--- src/rtl/ts_packet_mux.sv ---
// rtl/ts_packet_mux.sv - four-channel MPEG-2 TS packet multiplexer with sync hunt and starvation abort
module ts_packet_mux #(
  parameter int         DATA_WIDTH = 8,
  parameter int         PKT_LEN    = 188,
  parameter logic [7:0] SYNC_BYTE  = 8'h47,
  parameter int         TIMEOUT    = 255
) (
  input  logic                  rclk,
  input  logic                  rrst,
  input  logic [DATA_WIDTH-1:0] rdata1,
  input  logic [DATA_WIDTH-1:0] rdata2,
  input  logic [DATA_WIDTH-1:0] rdata3,
  input  logic [DATA_WIDTH-1:0] rdata4,
  input  logic                  rempty1,
  input  logic                  rempty2,
  input  logic                  rempty3,
  input  logic                  rempty4,
  output logic                  ren1,
  output logic                  ren2,
  output logic                  ren3,
  output logic                  ren4,
  output logic [7:0]            out_data,
  output logic                  out_valid,
  input  logic                  out_ready,
  output logic                  out_sop,
  output logic                  out_eop,
  output logic [1:0]            out_ch,
  output logic                  err_sync,
  output logic                  err_timeout,
  output logic [15:0]           drop_cnt
);

  localparam logic [0:0] HUNT = 1'b0;
  localparam logic [0:0] XFER = 1'b1;
  localparam logic [7:0] LAST_BYTE = 8'(PKT_LEN - 1);
  localparam logic [7:0] LAST_WAIT = 8'(TIMEOUT - 1);

  logic [0:0]            state;
  logic [1:0]            ptr;
  logic [1:0]            sel;
  logic [1:0]            cur;
  logic [7:0]            cnt;
  logic [7:0]            tcnt;
  logic [DATA_WIDTH-1:0] head;
  logic                  cur_empty;
  logic                  free;
  logic                  pop;
  logic                  is_sync;
  logic                  fwd;

  // Hunt walks the round-robin pointer; transfer stays on the locked channel.
  always_comb begin
    cur       = (state == XFER) ? sel : ptr;
    head      = rdata1;
    cur_empty = rempty1;
    case (cur)
      2'd0: begin head = rdata1; cur_empty = rempty1; end
      2'd1: begin head = rdata2; cur_empty = rempty2; end
      2'd2: begin head = rdata3; cur_empty = rempty3; end
      default: begin head = rdata4; cur_empty = rempty4; end
    endcase
  end

  assign free    = !out_valid || out_ready;
  assign pop     = free && !cur_empty;
  assign is_sync = (head == SYNC_BYTE);
  assign fwd     = pop && ((state == XFER) || is_sync);

  assign ren1 = pop && (cur == 2'd0);
  assign ren2 = pop && (cur == 2'd1);
  assign ren3 = pop && (cur == 2'd2);
  assign ren4 = pop && (cur == 2'd3);

  always_ff @(posedge rclk or posedge rrst) begin
    if (rrst) begin
      state       <= HUNT;
      ptr         <= 2'd0;
      sel         <= 2'd0;
      cnt         <= 8'd0;
      tcnt        <= 8'd0;
      out_data    <= 8'd0;
      out_valid   <= 1'b0;
      out_sop     <= 1'b0;
      out_eop     <= 1'b0;
      out_ch      <= 2'd0;
      err_sync    <= 1'b0;
      err_timeout <= 1'b0;
      drop_cnt    <= 16'd0;
    end else begin
      err_sync    <= 1'b0;
      err_timeout <= 1'b0;
      // A discarded byte leaves the stage empty, just like an idle cycle.
      if (free) begin
        out_valid <= fwd;
        if (fwd) begin
          out_data <= 8'(head);
          out_ch   <= cur;
          out_sop  <= (state == HUNT);
          out_eop  <= (state == XFER) && (cnt == LAST_BYTE);
        end
      end
      case (state)
        HUNT: begin
          if (free) begin
            if (cur_empty) begin
              ptr <= ptr + 2'd1;
            end else if (is_sync) begin
              sel   <= ptr;
              cnt   <= 8'd1;
              tcnt  <= 8'd0;
              state <= XFER;
            end else begin
              err_sync <= 1'b1;
              if (drop_cnt != 16'hFFFF) drop_cnt <= drop_cnt + 16'd1;
              ptr <= ptr + 2'd1;
            end
          end
        end
        XFER: begin
          // Backpressure freezes tcnt; only a free stage facing an empty FIFO counts as starvation.
          if (free) begin
            if (!cur_empty) begin
              cnt  <= cnt + 8'd1;
              tcnt <= 8'd0;
              if (cnt == LAST_BYTE) begin
                cnt   <= 8'd0;
                ptr   <= sel + 2'd1;
                state <= HUNT;
              end
            end else if (tcnt == LAST_WAIT) begin
              err_timeout <= 1'b1;
              tcnt        <= 8'd0;
              cnt         <= 8'd0;
              ptr         <= sel + 2'd1;
              state       <= HUNT;
            end else begin
              tcnt <= tcnt + 8'd1;
            end
          end
        end
      endcase
    end
  end

endmodule

--- config.mk ---
export PLATFORM = asap7
export DESIGN_NAME = ts_packet_mux
export DESIGN_NICKNAME = d
export VERILOG_FILES = /design/src/rtl/ts_packet_mux.sv
export SDC_FILE = /design/constraint.sdc
export NUM_CORES = 1
export LEC_CHECK = 0
export ABC_AREA = 1
export BUFFER_PORTS_ARGS = -buffer_cell BUFx2_ASAP7_75t_R
export CAP_MARGIN = 10
export CORE_MARGIN = 1
export CORE_UTILIZATION = 35
export CORNER = BC
export DETAILED_ROUTE_END_ITERATION = 16
export PLACE_DENSITY = 0.55
export SETUP_SLACK_MARGIN = 50.0
export SYNTH_ARGS = -nofsm -noshare
export SYNTH_HDL_FRONTEND = slang
export SYNTH_SLANG_ARGS = --single-unit
--- constraint.sdc ---
# times in ps, capacitances in fF
create_clock -name rclk -period 350 [get_ports rclk]
set_input_delay 52.5 -clock rclk [delete_from_list [all_inputs] [get_ports rclk]]
set_output_delay 52.5 -clock rclk [all_outputs]
set_load 5 [all_outputs]
Yosys cells after proc, flatten, opt, wreduce, memory -nomap -nowiden

Index checks and enable logic that the tools add are counted.

Mux-type cells: 42
Reductions and logical operators: 18
Order comparisons: 0
Add/sub/neg operators: 5
Equal/unequal tests: 14
Multipliers: 0
Div/mod/pow operators: 0
Bitwise operators: 3
Shift-type cells: 0

Operators by type and width:

| operator              | number |
|---|---|
| $mux 8                | 13 |
| $pmux 8 s2            | 2 |
| $pmux 8 s3            | 1 |
| $add 16x1->16 const B | 1 |
| $add 8x1->8 const B   | 2 |
| $eq 8x8->1 const B    | 2 |
| $mux 2                | 8 |
| $ne 16x16->1 const B  | 1 |
| $mux 1                | 15 |
| $reduce_and 5->1      | 3 |
| $eq 8x7->1 const B    | 1 |
| $reduce_and 4->1      | 2 |
| $logic_and 1x1->1     | 7 |
| $ne 2x2->1 const B    | 3 |
| $add 2x1->2 const B   | 2 |
| $eq 2x2->1 const B    | 2 |
| $pmux 2 s2            | 1 |
| $ne 3x1->1 const B    | 1 |
| $ne 3x2->1 const B    | 1 |
| $ne 3x3->1 const B    | 1 |
| $not 1->1             | 3 |
| $pmux 1 s3            | 1 |
| $eq 2x1->1 const B    | 1 |
| $logic_not 1->1       | 2 |
| other kinds (5)       | 6 |

Bits in registers: 52
Memory bits (read-only): 0
Memories kept: 0
Word-level logic and storage cells: 95
Latch bits: 0
RAM bits: 0

Depth between registers and ports, before layout

Gate-level depths: netlist of run 1.

Word-level depth: 8
Gate-level depth with buffers: 15

Worst setup path after synthesis of run 1

No wires, ideal clock.

Path type: register -> register
Start point: reg state
End point: reg cnt[7]
Data required time: 335.0 ps
Path slack: 58.8 ps
Buffers on the path: 2
Cell stages (with the launch flop): 16
Arrival time: 276.2 ps
Cell sequence: DFFASRHQNx1 -> INVx3 -> NAND2x2 -> NAND2x2 -> BUFx6f -> NOR2x2 -> NAND2x1 -> NAND2x1 -> NOR2x1 -> NOR2x1 -> NAND2x1 -> NOR2x2 -> AOI21x1 -> BUFx6f -> OAI21x1 -> NAND2x2

Cells in the longest elaborated chain, start to end: 6

RTL lines:

| element                                                                | RTL line | source |
|---|---|---|
| start: declaration                                                     | 38       | `logic [0:0] state;` |
| start signal: assignment                                               | 76       | `state <= HUNT;` |
| start signal: assignment                                               | 111      | `state <= XFER;` |
| start signal: assignment                                               | 128      | `state <= HUNT;` |
| $mux 2                                                                 | 53       | `cur = (state == XFER) ? sel : ptr;` |
| $eq 2x2->1, or another cell as far along                               | 56       | `case (cur)` |
| $pmux 8 s3 / $pmux 1 s3 (equally long branches)                        | 56       |  |
| $eq 8x7->1 / $mux 8 (equally long branches)                            | 66, 122  |  |
| $ne 2x2->1 (no source line) / $mux 8 (equally long branches)           | n/a      |  |
| $reduce_and 5->1 (no source line) / $pmux 8 s2 (equally long branches) | n/a      |  |
| end signal: assignment                                                 | 123      | `cnt <= cnt + 8'd1;` |
| end: declaration                                                       | 42       | `logic [7:0] cnt;` |

Several ways; a longest one is shown, not always the timed one. The select of a mux whose other input is x is not followed.
A chain may end at the register's enable or synchronous reset.

Worst setup path in the final report of run 1

Start point: reg state
End point: out ren3

Cells in the longest elaborated chain, start to end: 6

RTL lines:

| element                                  | RTL line | source |
|---|---|---|
| $mux 2 (*)                               | 53       |  |
| $eq 2x2->1, or another cell as far along | 56, 71   |  |
| $pmux 1 s3                               | 56       |  |
| $logic_not 1->1                          | n/a      |  |
| $logic_and 1x1->1                        | 65       | `assign pop = free && !cur_empty;` |
| $logic_and 1x1->1 (*)                    | 71       | `assign ren3 = pop && (cur == 2'd2);` |
| end: declaration                         | 20       | `output logic ren3,` |

Mark *: on every way between the ends. The rest lies on a longest branch, timed or not.

==> results.md, run 1 <==
- Startpoint types: flop
- Synth warn: 1
- Most used cell along the critical path: NAND2x2
- Clock buffer depth: 2
- PwrDens: around 19000 nW/µm²
- # rows: 50
- LEAKAGE: 50.1 nW
- Simple-Gate Fraction of Synth Area: between 40% and 50%
- Post-synthesis compound-gate area fraction: a little over a tenth
- Proportion of layout cells with a drive suffix above 1: 31.1%
- Adder and majority cell fraction of the synthesized area: 0%
- Peak Freq: ~3300 MHz
- Core area: 185 µm²
- Critical path type: reg -> out
- Synthesized area per cell: 0.126 µm²
- Maximum vdd drop: around 0.0052 V
- WP buf/inv: 3
- CTS Buf Count: 5
- Critical R2R Capture: out_sop
- Setup TNS: 0 ps
- GRT Util Overall: roughly 7%
- Worst Hold Class: in -> async
- Ports: 74
- Detail Route M3 WL: 698 µm
- Worst r2r src: state
- Post-synthesis sequential area ratio: ~30%
- Final setup viols: 0
- Post-layout min period: between 300 and 400 ps
- Pre-antenna DRT Iters: 2
- Die area: about 250 µm²
- Max-cap violation count: 0
- First-pass GRT wire length: 2240 µm
- Area after DPL: around 76 µm²
- Slew Viols, Final: 0
- Worst-path clk slew: between 20 and 25 ps
- H-tree depth: 2
- DR vias/cell: between 5 and 6
- Crit end category: output port
- Final period util: about 87%
- Commonest cells after routing, fill and taps aside: 101 x NAND2x1, 85 x INVx1, 77 x NOR2x1
- Reg2Reg Depth: 16
- Slowest stage delay, CP: approximately 54 ps
- Detailed Place HPWL: ~1000 µm
- Clock sink total: 52
- Starting Density: roughly 36%
- Fill cells: 982
- Detailed-route DRC error count: 0
- Die Span X: between 15 and 20 µm
- Grt ovf: 0
- Post-synth top area cell: DFFASRHQNx1
- Rel. slew slack: around 57%
- Main combinational cell family by area after synthesis: simple AND/OR/NAND/NOR gates
- Asr flop ratio synth: 100%
- Area delta synth->final: 26.4%
- Total inserted antenna cells: 0
- DRT antenna net count: 0
- Post-synth top area share: slightly below 30%
- CP Cell Sequence: BUFx6f, NAND2x2, NAND2x2, BUFx6f, NOR2x2, AOI22x1, NAND2x2, NOR2x2, AND2x2, BUFx4f
- Syn Std Cell Area: around 66 µm²
- CTS tree: done
- RSZ-0062 raised after global routing: yes
- DR WL/cell: about 1.7 µm
- Pin count of the biggest net entering global routing: 53
- Violation count after the first detailed-route iteration: 64
- Yosys reg bits: 52
- Hold buffers post-CTS: 0
- M2 WL: 572 µm
- Root Buffer: BUFx4
- Worst EP arrival: between 200 and 300 ps
- Final wirelength: around 1400 µm
- GP Congestion: about 0.58
- Post-synthesis xor/xnor area fraction: under 10%
- Final Skew: around 3.0 ps
- Crit. path cell count: 10
- Run status: finished, final reports clean
- Max FO, Critical Path: 6
- Cell count after synthesis: around 530
- Final hold violations: 0
- Port Buffers: 73
- Reg2reg setup slack: a little over 50 ps
- Non-Filler Cell Area, Final: 83.8 µm²
- DIE HEIGHT: approximately 16 µm
- Ranking of synthesized cells by area: DFFASRHQNx1 30%, NAND2x1 14%, NOR2x1 11%
- Critical path required time: around 300 ps
- Slew @ Worst Pin: ~140 ps
- Vias in the first global route: around 4600
- Commonest non-fill, non-tap cell in the layout: NAND2x1
- Nets: between 700 and 800
- Worst-skew pair later-pin latency: 45 ps
- Top_reg_cell synth: DFFASRHQNx1
- Netlist cell types: 27
- Critical path's top delay family: simple AND/OR/NAND/NOR gates
- WL M4: between 100 and 150 µm
- Vias: around 4800
- Slowest library cell on the worst path: DFFASRHQNx1
[layer usage]
metal / global-route usage, % / part of all wire, % / vias up
M7: 0 / 0 / -
M6: 0 / 0 / 0
M5: 1.54 / 2.3 / 0
M4: 2.33 / 7.3 / 29
M3: 14.4 / 50 / 183
M2: 15.6 / 41 / 2666
M1: - / - / 1925
[worst min-delay path: stages]
cell and delay (ps):
BUFx2 10, INVx1 5, BUFx3 42
[state kept, by name, indices dropped and copies added (netlist names)]
name         flops
out_eop          1
out_ch           2
drop_cnt        16
tcnt             8
ptr              2
out_valid        1
state            1
sel              2
cnt              8
err_sync         1
out_sop          1
out_data         8
err_timeout      1
[logic make-up (layout without fill, tap and decap cells)]
family,count (synthesis),after routing
AND/OR/NAND/NOR,283,284
XOR/XNOR,25,25
other,1,52
flip-flops,52,52
buffers and inverters,104,238
AO/OA/AOI/OAI,62,62
[cells in the mapped netlist (3+ instances only)]
library cell / instances
NAND2x1: 106
NOR2x2: 6
BUFx6f: 10
NAND2x2: 13
BUFx3: 3
AND3x1: 13
XOR2x2: 24
OAI21x1: 48
NAND3x1: 42
INVx1: 85
AND2x2: 12
NOR2x1: 83
AOI21x1: 7
NOR3x1: 4
AOI22x1: 3
AO21x1: 3
DFFASRHQNx1: 52
[how the worst max path moves through the flow]
stage / startpoint / end / slack (ps)
4_1_cts: state / ren3 / 42
3_3_place_gp: state / cnt[7] / 24
5_1_grt: state / ren3 / 36
2_1_floorplan: state / cnt[7] / 59
6_report: state / ren3 / 46
3_5_place_dp: state / out_data[0] / 18
[cell type report]
class / instances / area, µm² / share of cell area, %
Multi-Input combinational cell: 371 / 41.3 / 49.3
Sequential cell: 52 / 19.7 / 23.5
Timing Repair Buffer: 142 / 12.7 / 15.2
Inverter: 88 / 3.92 / 4.68
Tap cell: 100 / 2.92 / 3.48
Tie cell: 52 / 2.27 / 2.71
Clock buffer: 7 / 0.860 / 1.03
Clock inverter: 1 / 0.0729 / 0.0870
[timing repair]
item	CTS	global route
gates cloned	2	3
pin swaps	25	31
setup buffers	39	12
resized for setup	30	23
endpoints found under the setup margin	54	52
[through the flow]
step / util (%) / power [mW] / worst slack (ps) / std cells / hold WS [ps]
2_1_floorplan: - / 1.11 / 58.8 / 578 / 36.9
4_1_cts: 44.1 / 1.51 / 41.8 / 798 / 37.1
3_5_place_dp: 41.1 / 1.22 / 18.0 / 749 / 38.2
6_report: 45.3 / 1.56 / 46.0 / 813 / 36.0
3_3_place_gp: 41.1 / 1.22 / 23.6 / 749 / 37.9
5_1_grt: 45.3 / 1.62 / 35.9 / 813 / 37.3
[power by group]
group          leakage (nW)  switching, mW  total [mW]  internal, mW
registers              5.68         0.0560       0.317         0.261
clock network         0.734         0.0756       0.137        0.0617
logic                  43.6          0.655        1.11         0.454
(Power assumes the default switching activity.)
==> run 2: changes to the inputs <==
--- a/config.mk
+++ b/config.mk
@@ -8,7 +8,7 @@
 export ABC_AREA = 1
 export BUFFER_PORTS_ARGS = -buffer_cell BUFx2_ASAP7_75t_R
 export CAP_MARGIN = 10
-export CORE_MARGIN = 1
+export CORE_MARGIN = 2
 export CORE_UTILIZATION = 35
 export CORNER = BC
 export DETAILED_ROUTE_END_ITERATION = 16
==> constraint.sdc (replaced) <==
# times in ps, capacitances in fF
create_clock -name rclk -period 350 [get_ports rclk]
set_input_delay 52.5 -clock rclk [delete_from_list [all_inputs] [get_ports rclk]]
set_output_delay 52.5 -clock rclk [all_outputs]
set_load 1 [all_outputs]
==> run 2 against run 1 <==
Wire length is 4.3% higher; register-to-register slack about the same; first-iteration DRC count shrank 25%; flip-flop and latch count unchanged; clock power fell by 5%; clock-buffer cell count stayed put; sequential share of layout area rose by 0.26 points; final area is 1.1% lower; critical path depth decreased by 1; utilization fell by 0.31 points; non-clock buffer count decreased by 5.
==> results.md, run 2 (same netlist as run 1, synthesis figures left out) <==
- Detailed-route DRC error count: 0 (unchanged)
- Nets: 745 (-0.80%)
- Area delta synth->final: 25.0%
- Sequential share of power: 21.7% (+1.4 points)
- Port Buffers: 73 (unchanged)
- Worst Hold Class: in -> reg
- Total inserted antenna cells: 0 (unchanged)
- Hold Startpoint: rdata1[0]
- Worst EP arrival: 249 ps (-3 ps)
- Pint: 0.756 mW (-2.8%)
- Root Buffer: BUFx4
- DIE HEIGHT: 17.8 µm (+13%)
- Commonest cells after routing, fill and taps aside: 103 x NAND2x1, 85 x INVx1, 80 x NOR2x1
- Critical path type: reg -> out
- Peak Freq: 3320 MHz (+0.96%)
- Final Util: 44.9% (-0.31 points)
- Register area: 19.7 µm² (unchanged)
- Worst hold path endpoint: out_data[0]
- First-pass GRT wire length: 2320 µm (+3.5%)
- Setup TNS: 0 ps (unchanged)
- Pre-antenna DRT Iters: 3 (+1)
- Die Span X: 17.8 µm (+13%)
- Final period util: 86.0% (-0.83 points)
- Run status: finished, final reports clean
- Slew Viols, Final: 0 (unchanged)
- Final wirelength: 1470 µm (+4.3%)
- Slew @ Worst Pin: 126 ps (-10.7 ps)
- Switching share of power: 48.3% (-2.0 points)
- Rel. slew slack: 60.6% (+3.3 points)
- Maximum vdd drop: 0.00476 V (-9.2%)
- Detail Route M3 WL: 705 µm (+1.0%)
- Fill cells: 1009 (+2.7%)
- Max FO, Critical Path: 7 (+1)
- GRT Util Overall: 5.58% (-1.4 points)
- Worst-skew pair later-pin latency: 46 ps (about the same)
- Reg2Reg Depth: 15 (-1)
- Starting Density: 36.0% (+0.14 points)
- Critical path required time: 298 ps (about the same)
- Max reg flops: 16 (unchanged)
- CP startpoint: state
- CTS tree: done
- Setup slack at placement: 20.4 ps (+2.44 ps)
- WL M4: 130 µm (+27%)
- Reg with most FFs: drop_cnt
- Startpoint types: flop
- Clock power share: 8.9% (about the same)
- Max-cap violation count: 0 (unchanged)
- M2 WL: 600 µm (+4.9%)
- Proportion of layout cells with a drive suffix above 1: 30.0% (-1.2 points)
- LEAKAGE: 49.0 nW (-2.1%)
- DR vias/cell: 5.90 (-0.20%)
- Non-filler cells, final: 807 (-0.74%)
- Vias in the first global route: 4545 (-1.7%)
- DRT antenna net count: 0 (unchanged)
- Violation count after the first detailed-route iteration: 48 (-25%)
- PwrDens: 17600 nW/µm² (-5.5%)
- Clock sink total: 52 (unchanged)
- Multi-input gate area: 41.0 µm² (-0.74%)
- Crit end category: output port
- Reg2reg setup slack: 51 ps (about the same)
- Pwr Total: 1.46 mW (-6.5%)
- Commonest non-fill, non-tap cell in the layout: NAND2x1
- Placed cell count: 749 (unchanged)
- Post-layout min period: 301 ps (-2.90 ps)
- RSZ-0062 raised after global routing: yes
- Die area: 316 µm² (+27%)
- Final hold violations: 0 (unchanged)
- Comb pwr share: 69.4% (-1.5 points)
- CTS Buf Count: 5 (unchanged)
- Pin count of the biggest net entering global routing: 53 (unchanged)
- Core area: 184 µm² (-0.39%)
- Grt ovf: 0 (unchanged)
- Final Skew: 3.65 ps (+0.656 ps)
- Vias: 4758 (-0.94%)
- Net Switching: 0.706 mW (-10%)
- Critical R2R Capture: drop_cnt[4]
- Final setup viols: 0 (unchanged)
- Worst-path clk slew: 22 ps (about the same)
- Ports: 74 (unchanged)
- DR WL/cell: 1.82 µm (+5.1%)
- GP Congestion: 0.571 (-0.82%)
- H-tree depth: 2 (unchanged)
- Setup slack after layout: 48.9 ps (+2.90 ps)
- Hold Crit Depth: 5
- # rows: 50 (unchanged)
- Clock buffer depth: 2 (unchanged)
- Detailed Place HPWL: 1110 µm (+7.5%)
- Worst r2r src: state
==> run 2: changes by cell type in the layout (fill, tap and decap cells not counted), sizes merged <==
| cell | previous run | this run |
|---|---|---|
| BUF | 149 | 144 |
| NAND2 | 120 | 119 |
==> run 2: worst max-delay path by stage <==
stage | to | cells after the start
2_1_floorplan | cnt[7] | 15
5_1_grt | drop_cnt[8] | 16
4_1_cts | tcnt[0] | 14
3_3_place_gp | drop_cnt[11] | 13
6_report | ren2 | 9
3_5_place_dp | drop_cnt[11] | 13
==> run 2: layer usage <==
layer	track usage (%)	vias to the layer above	part of all wire (%)
M1	-	1911	-
M5	1.36	0	2.1
M6	0	0	0
M2	12.5	2650	41
M3	10.8	171	48
M4	2.63	26	8.9
M7	0	-	0
==> run 2: timing repair <==
action / in CTS / in global routing
cloned: 0 / 4
hold endpoints to repair: 0 / 0
hold buffers: 0 / 0
gates resized for setup: 12 / 21
setup endpoints to repair: 52 / 44
pin swaps: 10 / 13
setup buffers: 27 / 19
==> run 2: layout make-up <==
class,count,share of cell area (%)
clock buffer,7,0.915
clock inverter,1,0.106
inverter,88,4.71
multi-input combinational,370,49.5
sequential,52,23.8
tap,100,3.52
tie,52,2.74
timing repair buffer,137,14.8
==> run 2: worst max-delay path: stages (launching register included) <==
cell and delay (ps):
DFFASRHQNx1 53, BUFx6f 22, NAND2x1 15, NAND2x2 18, NOR2x2 15, AOI22x1 12
NAND2x2 16, NOR2x2 12, AND2x2 20, BUFx2 14
==> run 2: stage by stage <==
stage / cell area [µm²] / hold slack, ps
floorplan: 68.5 / 36.9
global placement: 76.1 / 38.0
detailed placement: 76.1 / 38.3
CTS: 80.2 / 35.6
global route: 82.9 / 35.6
finish: 82.9 / 37.2
==> run 2: power groups by stage <==
stage	sequential [mW]	combinational, mW	clock [mW]
4_1_cts	0.318	0.936	0.132
2_1_floorplan	0.320	0.714	0
6_report	0.317	1.02	0.130
3_3_place_gp	0.326	0.817	0
5_1_grt	0.322	1.06	0.138
3_5_place_dp	0.325	0.819	0
==> run 3: changes to the inputs <==
==> constraint.sdc (replaced) <==
# times in ps, capacitances in fF
create_clock -name rclk -period 339 [get_ports rclk]
set_input_delay 50.85 -clock rclk [delete_from_list [all_inputs] [get_ports rclk]]
set_output_delay 50.85 -clock rclk [all_outputs]
set_load 2 [all_outputs]
==> run 3 against run 2 <==
Flip-flop and latch count unchanged; die area unchanged; final cell count unchanged; worst hold slack got worse by 11 ps; global-route usage decreased by 0.069 points; non-clock buffer count unchanged; wire length decreased by 1.4%; critical path depth increased by 1; clock-buffer cell count increased by 1; critical endpoint unchanged; largest power group unchanged.
==> results.md, run 3 (same netlist as run 1, synthesis figures left out) <==
- Run status: finished, final reports clean
- Grt ovf: 0 (unchanged)
- Vias in the first global route: 4473 (-1.6%)
- Pint: 0.808 mW (+7.0%)
- GP Congestion: 0.561 (-1.8%)
- Die Span X: 17.8 µm (unchanged)
- Pin count of the biggest net entering global routing: 53 (unchanged)
- Worst-path clk slew: 21 ps (about the same)
- Final setup viols: 0 (unchanged)
- Final hold violations: 0 (unchanged)
- M2 WL: 589 µm (-1.8%)
- Sequential share of power: 20.6% (-1.1 points)
- Total inserted antenna cells: 0 (unchanged)
- RSZ-0062 raised after global routing: yes
- Peak Freq: 3400 MHz
- Worst r2r src: state
- Max reg flops: 16 (unchanged)
- Starting Density: 36.0% (unchanged)
- DR vias/cell: 5.92 (+0.36%)
- Final Skew: 2.90 ps (-0.754 ps)
- Fill cells: 999 (-0.99%)
- Reg with most FFs: drop_cnt
- Worst Hold Class: in -> async
- PwrDens: 18500 nW/µm² (+4.9%)
- Slew Viols, Final: 0 (unchanged)
- Commonest cells after routing, fill and taps aside: 89 x NAND2x1, 84 x INVx1, 80 x NOR2x1
- H-tree depth: 2 (unchanged)
- WL M4: 138 µm (+6.2%)
- Hold buffers post-CTS: 0 (unchanged)
- Worst-skew pair later-pin latency: 45 ps (about the same)
- Slew @ Worst Pin: 165 ps (+38.7 ps)
- Vias: 4775 (+0.36%)
- DR WL/cell: 1.79 µm (-1.4%)
- Slowest stage delay, CP: 53 ps (about the same)
- Final wirelength: 1450 µm (-1.4%)
- Placed cell count: 752 (+0.40%)
- Reg2Reg Depth: 16 (+1)
- Root Buffer: BUFx4
- Reg2reg setup slack: 46 ps (-5 ps)
- Switching share of power: 48.6% (+0.30 points)
- CTS tree: done
- CP Cell Sequence: INVx3, NAND2x2, NAND2x2, BUFx6f, NOR2x2, AOI22x1, NAND2x2, NOR2x2, AND2x2, BUFx3
- Hold_ws: 26.6 ps (-10.6 ps)
- Max-cap violation count: 0 (unchanged)
- Critical path required time: 288 ps (-9 ps)
- CP startpoint: state
- WP buf/inv: 3 (+1)
- Maximum vdd drop: 0.00533 V (+12%)
- Core area: 184 µm² (unchanged)
- Ports: 74 (unchanged)
- Critical R2R Capture: cnt[3]
- Post-layout min period: around 300 ps
- Startpoint types: flop
- # rows: 50 (unchanged)
- Net Switching: 0.765 mW (+8.3%)
- Detail Route M3 WL: 687 µm (-2.6%)
- Final period util: between 80 and 90%
- Proportion of layout cells with a drive suffix above 1: 33.2% (+3.3 points)
- First-pass GRT wire length: 2300 µm (-0.86%)
- Pwr Total: 1.57 mW (+7.6%)
- Clock power share: 8.2% (-0.7 points)
- GRT Util Overall: 5.52% (-0.069 points)
- Clock sink total: 52 (unchanged)
- Port Buffers: 73 (unchanged)
- Violation count after the first detailed-route iteration: 25 (-48%)
- Most used cell along the critical path: NAND2x2
- Clock buffer depth: 2 (unchanged)
- Worst EP arrival: 244 ps (-5 ps)
- Nets: 745 (unchanged)
- Commonest non-fill, non-tap cell in the layout: NAND2x1
- Rel. slew slack: 48.5% (-12 points)
- Detailed-route DRC error count: 0 (unchanged)
- DRT antenna net count: 0 (unchanged)
- Crit end category: output port
- Max FO, Critical Path: 5 (-2)
- DIE HEIGHT: 17.8 µm (unchanged)
- Critical path's top delay family: simple AND/OR/NAND/NOR gates
- Area delta synth->final: 28.2%
- Non-filler cells, final: 807 (unchanged)
- Setup TNS: 0 ps (unchanged)
- CTS Buf Count: 5 (unchanged)
- Critical path type: reg -> out
- Comb pwr share: 71.2% (+1.8 points)
- Slowest library cell on the worst path: DFFASRHQNx1
- Die area: 316 µm² (unchanged)
- Pre-antenna DRT Iters: 3 (unchanged)
- LEAKAGE: 50.8 nW (+3.7%)
- Detailed Place HPWL: 1110 µm (-0.31%)
[run 3: worst register-to-register path, stage delays in order, from the launching register on]
cell	delay [ps]
DFFASRHQNx1	53
INVx3	20
NAND2x2	10
NAND2x2	21
BUFx6f	20
NAND2x2	12
NOR2x1	12
NOR2x1	11
NAND2x1	13
NAND2x1	9
NOR2x1	14
BUFx3	18
NAND2x1	7
OAI21x1	19
BUFx6f	23
NAND3x1	11
NAND2x1	10
[run 3: worst max path at each step]
stage                     cells past startpoint      endpoint
final                                        10          ren2
after global placement                       13  drop_cnt[11]
after global routing                         10          ren1
after CTS                                    10          ren2
after detailed placement                     14       tcnt[0]
after floorplan                              15        cnt[7]
[run 3: routing by layer]
metal  part of all wire [%]  global-route usage (%)
M2                       41                    12.4
M3                       48                    10.6
M4                      9.5                    2.75
M5                      2.1                    1.15
M6                        0                       0
M7                        0                       0
[run 3: layout make-up]
cell class | instances | area [µm²] | share of cell area (%)
tie | 52 | 2.27 | 2.67
inverter | 88 | 3.92 | 4.61
clock buffer | 8 | 0.831 | 0.977
multi-input combinational | 370 | 42.8 | 50.3
timing repair buffer | 137 | 12.6 | 14.8
tap | 100 | 2.92 | 3.43
sequential | 52 | 19.7 | 23.2
[run 3: what timing repair did]
item,CTS,global route
cloned,3,1
endpoints found under the setup margin,54,51
setup buffers,36,7
resized for setup,44,26
hold endpoints to repair,0,0
pin swaps,24,26
[run 3: power by group through the flow]
| stage | logic, mW | registers [mW] | clock network [mW] |
|---|---|---|---|
| 2_1_floorplan | 0.756 | 0.331 | 0 |
| 3_3_place_gp | 0.861 | 0.337 | 0 |
| 3_5_place_dp | 0.864 | 0.338 | 0 |
| 4_1_cts | 1.06 | 0.325 | 0.133 |
| 5_1_grt | 1.17 | 0.329 | 0.139 |
| 6_report | 1.12 | 0.324 | 0.129 |
[run 3: through the flow]
stage / setup WS [ps] / cell area (µm²) / util, %
2_1_floorplan: 47.8 / 68.5 / -
3_3_place_gp: 17.3 / 76.3 / 41.4
3_5_place_dp: 15.5 / 76.3 / 41.4
4_1_cts: 40.9 / 82.8 / 44.9
5_1_grt: 33.7 / 85.0 / 46.1
6_report: 44.5 / 85.0 / 46.1
